File: src/rtl/ntt_sched.sv
// ntt_sched: two-client round-robin scheduler in front of a shared NTT core.
//
// A granted client's N_COEF coefficients are streamed into the core. The
// core's result stream is then routed back to that client. Only one job is
// in flight at a time.
//
// Ports
//   i_clk, i_rst        clock; synchronous active-high reset (shared with core)
//   i_req[1:0]          per-client request level, held until granted
//   i_intt[1:0]         per-client inverse-transform select, sampled at grant
//   i_data0, i_data1    client coefficient streams
//   o_gnt[1:0]          one-hot, high for N_COEF cycles while data is sampled
//   o_valid[1:0]        one-hot result strobe toward the owning client
//   o_data              result coefficient (shared by both clients)
//   o_done[1:0]         pulse on the last result beat of a job
//   o_busy              high whenever a job is in progress
//   o_err               sticky protocol / watchdog error
//   o_core_ready, o_core_intt, o_core_data   drive the core input side
//   i_core_valid, i_core_data                 core output side
module ntt_sched #(
  parameter int N_COEF   = 256,
  parameter int DW       = 32,
  parameter int WAIT_MAX = 4096
) (
  input  logic          i_clk,
  input  logic          i_rst,
  input  logic [1:0]    i_req,
  input  logic [1:0]    i_intt,
  input  logic [DW-1:0] i_data0,
  input  logic [DW-1:0] i_data1,
  output logic [1:0]    o_gnt,
  output logic [1:0]    o_valid,
  output logic [DW-1:0] o_data,
  output logic [1:0]    o_done,
  output logic          o_busy,
  output logic          o_err,
  output logic          o_core_ready,
  output logic          o_core_intt,
  output logic [DW-1:0] o_core_data,
  input  logic          i_core_valid,
  input  logic [DW-1:0] i_core_data
);

  localparam int              WDW      = $clog2(WAIT_MAX + 1);
  localparam logic [8:0]      CNT_LAST = 9'(N_COEF - 1);
  localparam logic [WDW-1:0]  WD_LAST  = WDW'(WAIT_MAX - 1);

  typedef enum logic [1:0] {IDLE, LOAD, WAIT, DRAIN} state_t;

  state_t         state;
  logic [8:0]     cnt;       // coefficients loaded, then result beats seen
  logic [WDW-1:0] wd;        // consecutive cycles without core output
  logic           own;       // client owning the current job
  logic           last;      // client served most recently
  logic           has_last;  // cleared by reset so client 0 wins the first tie
  logic           pick;
  logic [DW-1:0]  load_data;

  function automatic logic [1:0] lane(input logic sel);
    return sel ? 2'b10 : 2'b01;
  endfunction

  // NOTE: every variable assigned in an always_comb gets a default first, so
  // no path leaves it unassigned and no latch is inferred.
  always_comb begin
    pick = i_req[1];
    if (i_req == 2'b11) pick = has_last ? ~last : 1'b0;
  end

  assign load_data = own ? i_data1 : i_data0;

  // NOTE: state registers use non-blocking assignments so every register
  // sees pre-edge values regardless of statement order.
  always_ff @(posedge i_clk) begin
    if (i_rst) begin
      state        <= IDLE;
      cnt          <= '0;
      wd           <= '0;
      own          <= 1'b0;
      last         <= 1'b0;
      has_last     <= 1'b0;
      o_gnt        <= '0;
      o_valid      <= '0;
      o_data       <= '0;
      o_done       <= '0;
      o_busy       <= 1'b0;
      o_err        <= 1'b0;
      o_core_ready <= 1'b0;
      o_core_intt  <= 1'b0;
      o_core_data  <= '0;
    end else begin
      o_valid <= 2'b00;
      o_done  <= 2'b00;
      unique case (state)
        IDLE: begin
          o_busy       <= 1'b0;
          o_core_ready <= 1'b0;
          if (i_core_valid) o_err <= 1'b1;   // stray core beat, discarded
          if (|i_req) begin
            state       <= LOAD;
            own         <= pick;
            last        <= pick;
            has_last    <= 1'b1;
            o_core_intt <= i_intt[pick];
            o_gnt       <= lane(pick);
            o_busy      <= 1'b1;
            cnt         <= '0;
          end
        end
        LOAD: begin
          if (i_core_valid) o_err <= 1'b1;
          // Request level is ignored here: a started load always completes.
          o_core_ready <= 1'b1;
          o_core_data  <= load_data;
          cnt          <= cnt + 9'd1;
          if (cnt == CNT_LAST) begin
            state <= WAIT;
            o_gnt <= 2'b00;
            cnt   <= '0;
            wd    <= '0;
          end
        end
        WAIT, DRAIN: begin
          o_core_ready <= 1'b0;
          if (i_core_valid) begin
            wd      <= '0;
            o_valid <= lane(own);
            o_data  <= i_core_data;
            if (cnt == CNT_LAST) begin
              o_done <= lane(own);
              state  <= IDLE;
              cnt    <= '0;
            end else begin
              cnt   <= cnt + 9'd1;
              state <= DRAIN;
            end
          end else if (wd == WD_LAST) begin
            // Watchdog abort: no o_done, `last` keeps its value.
            o_err  <= 1'b1;
            o_busy <= 1'b0;
            state  <= IDLE;
            cnt    <= '0;
          end else begin
            wd <= wd + 1'b1;
          end
        end
        default: state <= IDLE;
      endcase
    end
  end

endmodule
File: config.mk
export PLATFORM = ihp-sg13g2
export DESIGN_NAME = ntt_sched
export DESIGN_NICKNAME = d
export VERILOG_FILES = /design/src/rtl/ntt_sched.sv
export SDC_FILE = /design/constraint.sdc
export NUM_CORES = 1
export LEC_CHECK = 0
export ABC_AREA = 1
export BUFFER_PORTS_ARGS = -buffer_cell sg13g2_buf_2
export CAP_MARGIN = 20
export CORE_UTILIZATION = 55
export DETAILED_ROUTE_END_ITERATION = 8
export PLACE_DENSITY_LB_ADDON = 0.2
export SLEW_MARGIN = 40
export SYNTH_ARGS = -nofsm -noshare
export SYNTH_HDL_FRONTEND = slang
export SYNTH_SLANG_ARGS = --single-unit
export TNS_END_PERCENT = 30
File: constraint.sdc
create_clock -name i_clk -period 2.18 [get_ports i_clk]
set_input_delay 0.218 -clock i_clk [delete_from_list [all_inputs] [get_ports i_clk]]
set_output_delay 0.218 -clock i_clk [all_outputs]
set_load 0.05 [all_outputs]
==> results_dict.tcl, run 1 <==
set metrics [dict create \
    run_status "finished with violations" \
    violations "fanout limit" \
    clock_sinks 100 \
    relative_slew_slack 0.911 \
    floorplan.die_area_sq_um 25700 \
    most_common_library_cell_in_the_layout_ignoring_fill_and_taps "sg13g2_buf_2" \
    gp_congestion 0.570 \
    yosys_register_bits 100 \
    power_density_of_the_placed_cells_nw_per_um2 558 \
    cts_tree "built" \
    leakagePower_nw 294 \
    timing.final.crit_share 0.800 \
    drive_gt1_frac 0.240 \
    ioPinCount 177 \
    rsz_0062_raised_after_global_routing "no" \
    timing.critical_path.slowest_stage_cell "sg13g2_nand4_1" \
    htree_levels 4 \
    design.core.area_sq_um 15100 \
    synth-simple-area-share 0.140 \
    number_of_nets_still_failing_antenna_checks_after_routing 0 \
    tightest_slew_ps 224 \
    wp_data_arrival_ps 1960 \
    worst-setup-path-type "reg -> reg" \
    postCtsHoldBufs 0 \
    grt_max_degree 17 \
    critical_path_cell_count 11 \
    netlist.top_cell.by_area "sg13g2_dfrbpq_1" \
    numPortBuffers 176 \
    reg2reg_depth 11 \
    cts_setup_buffers 0 \
    final_core_util 0.758 \
    layout.nets 961 \
    synth_comb_area_leader "compound AO/OA/AOI/OAI gates" \
    clk-insertion-delay-late_ps 340 \
    synth-compound-area-share 0.210 \
    gate_family_responsible_for_the_most_delay_along_the_worst_path "simple AND/OR/NAND/NOR gates" \
    max_freq_mhz 574 \
    dp.cells 839 \
    start_util 0.572 \
    cts.repair.resized 0 \
    drv_fanout 1 \
    min_path_cells 2 \
    cpPeakStageDelay_ps 230 \
    setup_total_negative_slack_ps 0 \
    wl_per_cell_microns 20.7 \
    post-synth-top-area-fraction 0.567 \
    report.final.setup_viol 0 \
    antenna_violations_before_repair 0 \
    place.detailed.hpwl_mm 14.9 \
    clock-skew-final_ps 4.00 \
    synthXorXnorAreaFrac 0.00168 \
    clock_tree_root_buffer_cell "sg13g2_buf_4" \
    finalHoldViolCount 0 \
    synth-seq-area-share 0.567 \
    grt_pass1_wl_mm 28.4 \
    max_cap_viol 0 \
    detailroute.via_count 4441 \
    final_cells 868 \
    hold_path.class "in -> reg" \
    dr.pass1.iters 4 \
    min_period_ps 1740 \
    tritoncts.num_buffers 17 \
    netlist-cell-type-count 22 \
    finalWirelength_mm 18.0 \
    critical_path.cell_chain "nand3_1, nor3_2, nand4_1, nor3_2, nand4_1, nand3_1, nand2_2, buf_1, nor2b_1, nor2_1, nor2_1" \
    crit_path_start_kind "flop" \
    mapped_cell_area_sq_um 8630 \
    number_of_global_route_vias_before_repair 4617 \
    yosys_warnings 1 \
    most-common-layout-cells "176 x sg13g2_buf_2, 130 x sg13g2_a21oi_1, 100 x sg13g2_dfrbpq_1, 100 x sg13g2_tiehi, 81 x sg13g2_inv_1" \
    die_width_microns 160 \
    drt_first_iter_violations 237 \
    netlist_instances 553 \
    core.rowCount 32 \
    yosys-mux-area-fraction 0 \
    clock_tree.buffer_depth 2 \
    final_max_slew_viol_count 0 \
    critical_path.endpoint_type "flop" \
    post_synthesis_average_cell_area_sq_um 15.6 \
    avgViaCountPerCell 5.12 \
    synth_top_cells_by_area "sg13g2_dfrbpq_1 57%, sg13g2_a21oi_1 14%, sg13g2_o21ai_1 7.0%" \
    crit_fanout 6 \
    worstPathBufferInverterCount 1 \
    data_required_time_of_the_critical_path_ps 2390 \
    cts.reportedPaths.clkPinSlew_ps 40 \
    well_tap_count 0 \
    num_antenna_cells 0 \
    gr-usage-all-layers 0.0941 \
    fp.dieH_microns 160 \
    worst_ir_drop_on_vdd_uv 9200 \
    synthToLayoutAreaGrowth_pct 32.5 \
    remaining_drc_errors 0 \
    overflow 0 \
    hold_ws_ps 50.4 \
]
==> per-stage QoR <==
step           setup slack (ps)  cell area (sq um)  total power, W
6_report                    436              11400         0.00638
5_1_grt                     203              11400         0.00668
4_1_cts                     455              11400         0.00641
3_5_place_dp                481              11000         0.00539
3_3_place_gp                575              11000         0.00533
2_1_floorplan               814               9350         0.00475
==> cell families (layout without fill, tap and decap cells) <==
logic type / Yosys count / after routing
AO/OA/AOI/OAI: 199 / 199
AND/OR/NAND/NOR: 146 / 146
buffers and inverters: 106 / 322
flip-flops: 100 / 100
other: 1 / 100
XOR/XNOR: 1 / 1
==> flip-flops by register name (all words and copies together) (netlist names) <==
register      count
o_gnt             2
o_done            2
o_core_data      32
cnt               9
o_core_ready      1
wd               13
o_data           32
state             2
last              1
o_err             1
o_valid           2
o_core_intt       1
has_last          1
o_busy            1
==> synthesized netlist by cell type (all sizes together) <==
cell type    n
a21oi      131
dfrbpq     100
nand2       86
inv         69
o21ai       67
buf         37
nor2        20
nand3       17
nand2b       8
nor2b        5
nor3         5
nand3b       2
nand4        2
a221oi       1
and3         1
tiehi        1
xor2         1
==> metal layers <==
metal | routed length (microns) | GRT usage
Metal3 | 8500 | 0.157
Metal4 | 292 | 0
Metal5 | 0 | 0
Metal2 | 9190 | 0.227
==> power breakdown <==
part / internal [W] / total (W) / switching, W
clock: 0.000570 / 0.00101 / 0.000444
sequential: 0.00312 / 0.00328 / 0.000164
combinational: 0.000585 / 0.00208 / 0.00149
total: 0.00428 / 0.00638 / 0.00210
==> final timing paths <==
kind | startpoint | end | slack [ps]
setup / recovery | wd[1] | state[1] | 440
hold / removal | i_rst | o_core_ready | 50
setup reg to reg | wd[1] | state[1] | 440
hold reg to reg | wd[12] | wd[12] | 290
==> cell type report <==
cell class                      count  area, sq um
Multi-Input combinational cell    346         3040
Clock inverter                     12         65.3
Tie cell                          100          726
Sequential cell                   100         4900
Timing Repair Buffer              224         1950
Inverter                           69          376
Fill cell                         684         3660
Clock buffer                       17          392
Note: power is estimated with default switching activity, not from simulation.
==> run 2: changes to the inputs <==
CORE_UTILIZATION = 51   (was 55)
clock period = 1.7 ns   (was 2.18 ns; I/O delays follow)
==> run 2 against run 1 <==
  * The flow still finishes with violations (fanout limit)
  * Utilization fell by 4.7 points
  * Sequential power rose by 29%
  * Critical path depth fell by 1
  * Global-route usage barely moved
  * Cell count rose by 3.2%
  * Register-to-register slack got worse by 320 ps
  * Cell area rose by 3.5%
  * Total power rose by 30%
  * Clock-buffer cell count did not move
  * Sequential cell count did not move
  * Combinational power rose by 32%
  * Non-clock buffer count rose by 28
==> results_dict.tcl, run 2 (synthesized netlist as in run 1, its figures left out) <==
set metrics [dict create \
    fp.dieH_microns 165 \
    worstReg2RegEnd "cnt[0]" \
    start_util 0.518 \
    clock_tree_root_buffer_cell "sg13g2_buf_4" \
    final.setup.worst_slack_ps 119 \
    run_status "finished with violations" \
    critical_path.endpoint_type "flop" \
    report.final.setup_viol 0 \
    remaining_drc_errors 0 \
    relative_slew_slack 0.911 \
    place.detailed.hpwl_mm 15.4 \
    drv_fanout 1 \
    drt_first_iter_violations 269 \
    rrSetupSlack_ps 120 \
    post-layout-total-power_w 0.00826 \
    dpl_worst_slack_ps 91.3 \
    layout.nets 989 \
    biggestRegsByFlops "o_core_data x32, o_data x32, wd x13" \
    hold_path.class "in -> reg" \
    gr-usage-metal3 0.155 \
    grt_max_degree 17 \
    tightest_slew_ps 224 \
    dr.pass1.iters 5 \
    setup_total_negative_slack_ps 0 \
    gr-usage-all-layers 0.0941 \
    htree_levels 4 \
    core.rowCount 34 \
    tritoncts.num_buffers 17 \
    grt_pass1_wl_mm 29.5 \
    worst_ir_drop_on_vdd_uv 9070 \
    clk-insertion-delay-late_ps 340 \
    finalWirelength_mm 19.3 \
    regToRegStartpoint "wd[0]" \
    crit_path_start_kind "flop" \
    max_cap_viol 0 \
    well_tap_count 0 \
    number_of_global_route_vias_before_repair 4782 \
    floorplan.die_area_sq_um 27300 \
    clock-skew-final_ps 4.97 \
    data_required_time_of_the_critical_path_ps 1920 \
    min_path_cells 3 \
    global_route.usage.metal2 0.228 \
    rsz_0062_raised_after_global_routing "no" \
    power_density_of_the_placed_cells_nw_per_um2 698 \
    multiInputGateArea_sq_um 3040 \
    global_route.usage.metal4 0.00118 \
    design.core.area_sq_um 16700 \
    detailroute.via_count 4703 \
    antenna_violations_before_repair 0 \
    grt.busiest_layer "Metal2" \
    die_width_microns 165 \
    min_period_ps 1580 \
    hold_ws_ps 14.7 \
    clock_sinks 100 \
    drive_gt1_frac 0.237 \
    final_core_util 0.711 \
    wl_per_cell_microns 21.5 \
    ioPinCount 177 \
    finalHoldViolCount 0 \
    leakagePower_nw 375 \
    final-seq-area_sq_um 4900 \
    avgViaCountPerCell 5.25 \
    gp_congestion 0.576 \
    hold-path-endpoint "o_core_data[29]" \
    number_of_nets_still_failing_antenna_checks_after_routing 0 \
    cts.reportedPaths.clkPinSlew_ps 40 \
    reg2reg_depth 10 \
    worst-setup-path-type "reg -> reg" \
    most_common_library_cell_in_the_layout_ignoring_fill_and_taps "sg13g2_buf_2" \
    cts_tree "built" \
    most-common-layout-cells "176 x sg13g2_buf_2, 130 x sg13g2_a21oi_1, 100 x sg13g2_dfrbpq_1, 100 x sg13g2_tiehi, 80 x sg13g2_inv_1" \
    timing.final.crit_share 0.930 \
    crit_fanout 8 \
    violations "fanout limit" \
    final_max_slew_viol_count 0 \
    wp_data_arrival_ps 1800 \
    numPortBuffers 176 \
    overflow 0 \
    synthToLayoutAreaGrowth_pct 37.2 \
    max_freq_mhz 632 \
    hp-start "i_data0[29]" \
    fill_cells 780 \
    clock_tree.buffer_depth 2 \
    num_antenna_cells 0 \
    timing.critical_path.from "wd[0]" \
]
run 2: critical path, stage by stage (launching register included):
cell and delay [ps]:
sg13g2_dfrbpq_1 220, sg13g2_nand3_1 180, sg13g2_nor3_2 120, sg13g2_nand4_1 170, sg13g2_nor3_2 110, sg13g2_nand4_1 160
sg13g2_nand3_1 120, sg13g2_nand2_2 100, sg13g2_buf_1 160, sg13g2_nand2_1 60, sg13g2_a21oi_1 60
run 2: layout make-up:
type / count / area share
repair buffers: 252 / 0.198
clock inverters: 12 / 0.00552
multi-input cells: 346 / 0.257
flip-flops and latches: 100 / 0.414
clock buffers: 17 / 0.0331
tie cells: 100 / 0.0613
inverters: 69 / 0.0319
run 2: worst max path at each step:
| stage | slack, ps | cells past startpoint | to |
|---|---|---|---|
| 3_3_place_gp | 180 | 16 | wd[2] |
| 6_report | 120 | 10 | cnt[0] |
| 2_1_floorplan | 330 | 11 | wd[11] |
| 4_1_cts | 70 | 16 | wd[2] |
| 3_5_place_dp | 90 | 16 | wd[0] |
| 5_1_grt | 20 | 16 | wd[10] |
run 2: timing repair:
item,CTS,global route
setup endpoints to repair,0,19
hold buffers,12,8
setup buffers,0,4
resized for setup,0,3
endpoints found under the hold margin,12,8
run 2: per-stage QoR:
step / cells / instance area (sq um)
final: 896 / 11800
after global routing: 896 / 11800
after CTS: 884 / 11700
after detailed placement: 843 / 11000
after global placement: 843 / 11000
after floorplan: 652 / 9350
run 2: report_power, final:
part / switching (W) / internal [W] / total, W
clock network: 0.000568 / 0.000731 / 0.00130
logic: 0.00193 / 0.000808 / 0.00274
registers: 0.000221 / 0.00400 / 0.00422
run 2: per-layer routing:
metal / vias up / part of all wire / routed length, microns
Metal4: 0 / 0.028 / 546
Metal3: 114 / 0.47 / 9070
Metal2: 2117 / 0.50 / 9650
Metal5: - / 0 / 0
Metal1: 2472 / - / -
==> run 3: changes to the inputs <==
CORE_UTILIZATION = 55   (was 51)
clock period = 1.9 ns   (was 1.7 ns; I/O delays follow)
==> run 3 against run 2 <==
  * The flow still finishes with violations (fanout limit)
  * Cell count is 2.7% lower
  * Clock power is 11% lower
  * Global-route usage hardly changed
  * Non-clock buffer count is 24 lower
  * Sequential share of layout area is 1.3 points higher
  * Register-to-register slack better by 110 ps
  * Critical path depth is 2 higher
  * Critical path type unchanged
==> results_dict.tcl, run 3 (synthesized netlist as in run 1, its figures left out) <==
set metrics [dict create \
    run_status "finished with violations" \
    violations "fanout limit" \
    gr-usage-all-layers 0.0944 \
    relative_slew_slack 0.912 \
    data_required_time_of_the_critical_path_ps 2100 \
    number_of_global_route_vias_before_repair 4628 \
    detail_route.wirelength.metal2_mm 9.33 \
    hold-path-endpoint "o_core_ready" \
    wl_per_cell_microns 20.9 \
    uppermost_layer_routed "Metal4" \
    reg2reg_depth 12 \
    remaining_drc_errors 0 \
    biggestRegsByFlops "o_core_data x32, o_data x32, wd x13" \
    gp_congestion 0.578 \
    place.detailed.hpwl_mm 15.0 \
    most-common-layout-cells "177 x sg13g2_buf_2, 130 x sg13g2_a21oi_1, 100 x sg13g2_dfrbpq_1, 100 x sg13g2_tiehi, 81 x sg13g2_inv_1" \
    layout.nets 965 \
    min_path_cells 2 \
    dr.pass1.iters 4 \
    tritoncts.num_buffers 17 \
    grt_max_degree 17 \
    numPortBuffers 176 \
    dp.cells 841 \
    hp-start "i_rst" \
    final-seq-area_sq_um 4900 \
    report.final.setup_viol 0 \
    drt_first_iter_violations 225 \
    clock_sinks 100 \
    start_util 0.572 \
    tightest_slew_ps 221 \
    core.rowCount 32 \
    clock_tree_root_buffer_cell "sg13g2_buf_4" \
    clock-skew-final_ps 2.60 \
    most_common_library_cell_in_the_layout_ignoring_fill_and_taps "sg13g2_buf_2" \
    fin_area_sq_um 11500 \
    critical_path.endpoint_type "flop" \
    fill_cells 657 \
    worstReg2RegEnd "wd[9]" \
    overflow 0 \
    htree_levels 4 \
    avgViaCountPerCell 5.12 \
    clk-insertion-delay-late_ps 330 \
    crit_path_start_kind "flop" \
    clock_tree.buffer_depth 2 \
    fp.dieH_microns 160 \
    timing.critical_path.from "wd[1]" \
    rrSetupSlack_ps 230 \
    power_density_of_the_placed_cells_nw_per_um2 638 \
    max_cap_viol 0 \
    worst_ir_drop_on_vdd_uv 13700 \
    synthToLayoutAreaGrowth_pct 32.8 \
    crit_fanout 8 \
    cts.reportedPaths.clkPinSlew_ps 40 \
    final.setup.worst_slack_ps 230 \
    antenna_violations_before_repair 0 \
    max_freq_mhz 599 \
    detailroute.via_count 4464 \
    finalWirelength_mm 18.2 \
    drive_gt1_frac 0.240 \
    wp_data_arrival_ps 1870 \
    grt_pass1_wl_mm 28.1 \
    hold_ws_ps 15.4 \
    dpl_cell_area_sq_um 11000 \
    drv_fanout 1 \
    leakagePower_nw 301 \
    regToRegStartpoint "wd[1]" \
    dpl_worst_slack_ps 213 \
    hold_path.class "in -> reg" \
    final_cells 872 \
    well_tap_count 0 \
    rsz_0062_raised_after_global_routing "no" \
    setup_total_negative_slack_ps 0 \
    num_antenna_cells 0 \
    ioPinCount 177 \
    die_width_microns 160 \
    finalHoldViolCount 0 \
    multiInputGateArea_sq_um 3040 \
    number_of_nets_still_failing_antenna_checks_after_routing 0 \
    min_period_ps 1670 \
    design.core.area_sq_um 15100 \
    worst-setup-path-type "reg -> reg" \
    floorplan.die_area_sq_um 25700 \
    final_max_slew_viol_count 0 \
    postCtsHoldBufs 0 \
    route.metal4.wl_microns 380 \
    timing.final.crit_share 0.879 \
    cts_tree "built" \
    detailroute.wirelength.metal3_mm 8.50 \
]
[run 3: cell count changes in the layout (fill, tap and decap cells not counted)]
cell,before,now
sg13g2_buf_1,54,51
sg13g2_inv_1,80,81
sg13g2_nor2_1,16,17
sg13g2_nor2_2,4,3
sg13g2_buf_2,176,177
sg13g2_dlygate4sd3_1,20,0
sg13g2_buf_4,3,1
sg13g2_inv_2,1,0
[run 3: worst max path at each step]
stage	depth (start not counted)	endpoint
finish	12	wd[9]
CTS	11	wd[9]
floorplan	11	wd[11]
global route	12	wd[0]
global placement	11	state[1]
detailed placement	11	wd[9]
[run 3: cell type report]
cell class                      instances  share of cell area
Sequential cell                       100               0.427
Tie cell                              100              0.0633
Multi-Input combinational cell        346               0.265
Inverter                               69              0.0327
Timing Repair Buffer                  228               0.172
Clock inverter                         12             0.00570
Clock buffer                           17              0.0342
[run 3: worst max-delay path, cell delays in order, from the launching register on]
cell and delay (ps):
sg13g2_dfrbpq_1 210, sg13g2_nand3_1 180, sg13g2_nor3_2 110, sg13g2_nand4_1 120
sg13g2_buf_2 110, sg13g2_nor3_2 80, sg13g2_nand4_1 160, sg13g2_nand2_1 80
sg13g2_nand2_2 60, sg13g2_nand2_2 70, sg13g2_buf_1 180, sg13g2_nand2_1 90
sg13g2_a21oi_1 80
[run 3: routing by layer]
metal / vias up / track usage
Metal5: - / 0
Metal4: 0 / 0.000176
Metal3: 72 / 0.159
Metal2: 1963 / 0.226
Metal1: 2429 / -
[run 3: power breakdown]
part	switching [W]	internal, W
logic	0.00172	0.000673
registers	0.000185	0.00358
clock network	0.000507	0.000654
total	0.00241	0.00491
[run 3: through the flow]
step	utilization	total power [W]
final	0.760	0.00732
after global routing	0.760	0.00765
after CTS	0.759	0.00733
after detailed placement	0.728	0.00617
after global placement	0.728	0.00611
after floorplan	-	0.00545
[run 3: repair_timing]
action,4_1_cts,5_1_grt
endpoints found under the setup margin,0,8
setup buffers,0,2
hold endpoints to repair,0,0
resized for setup,0,0
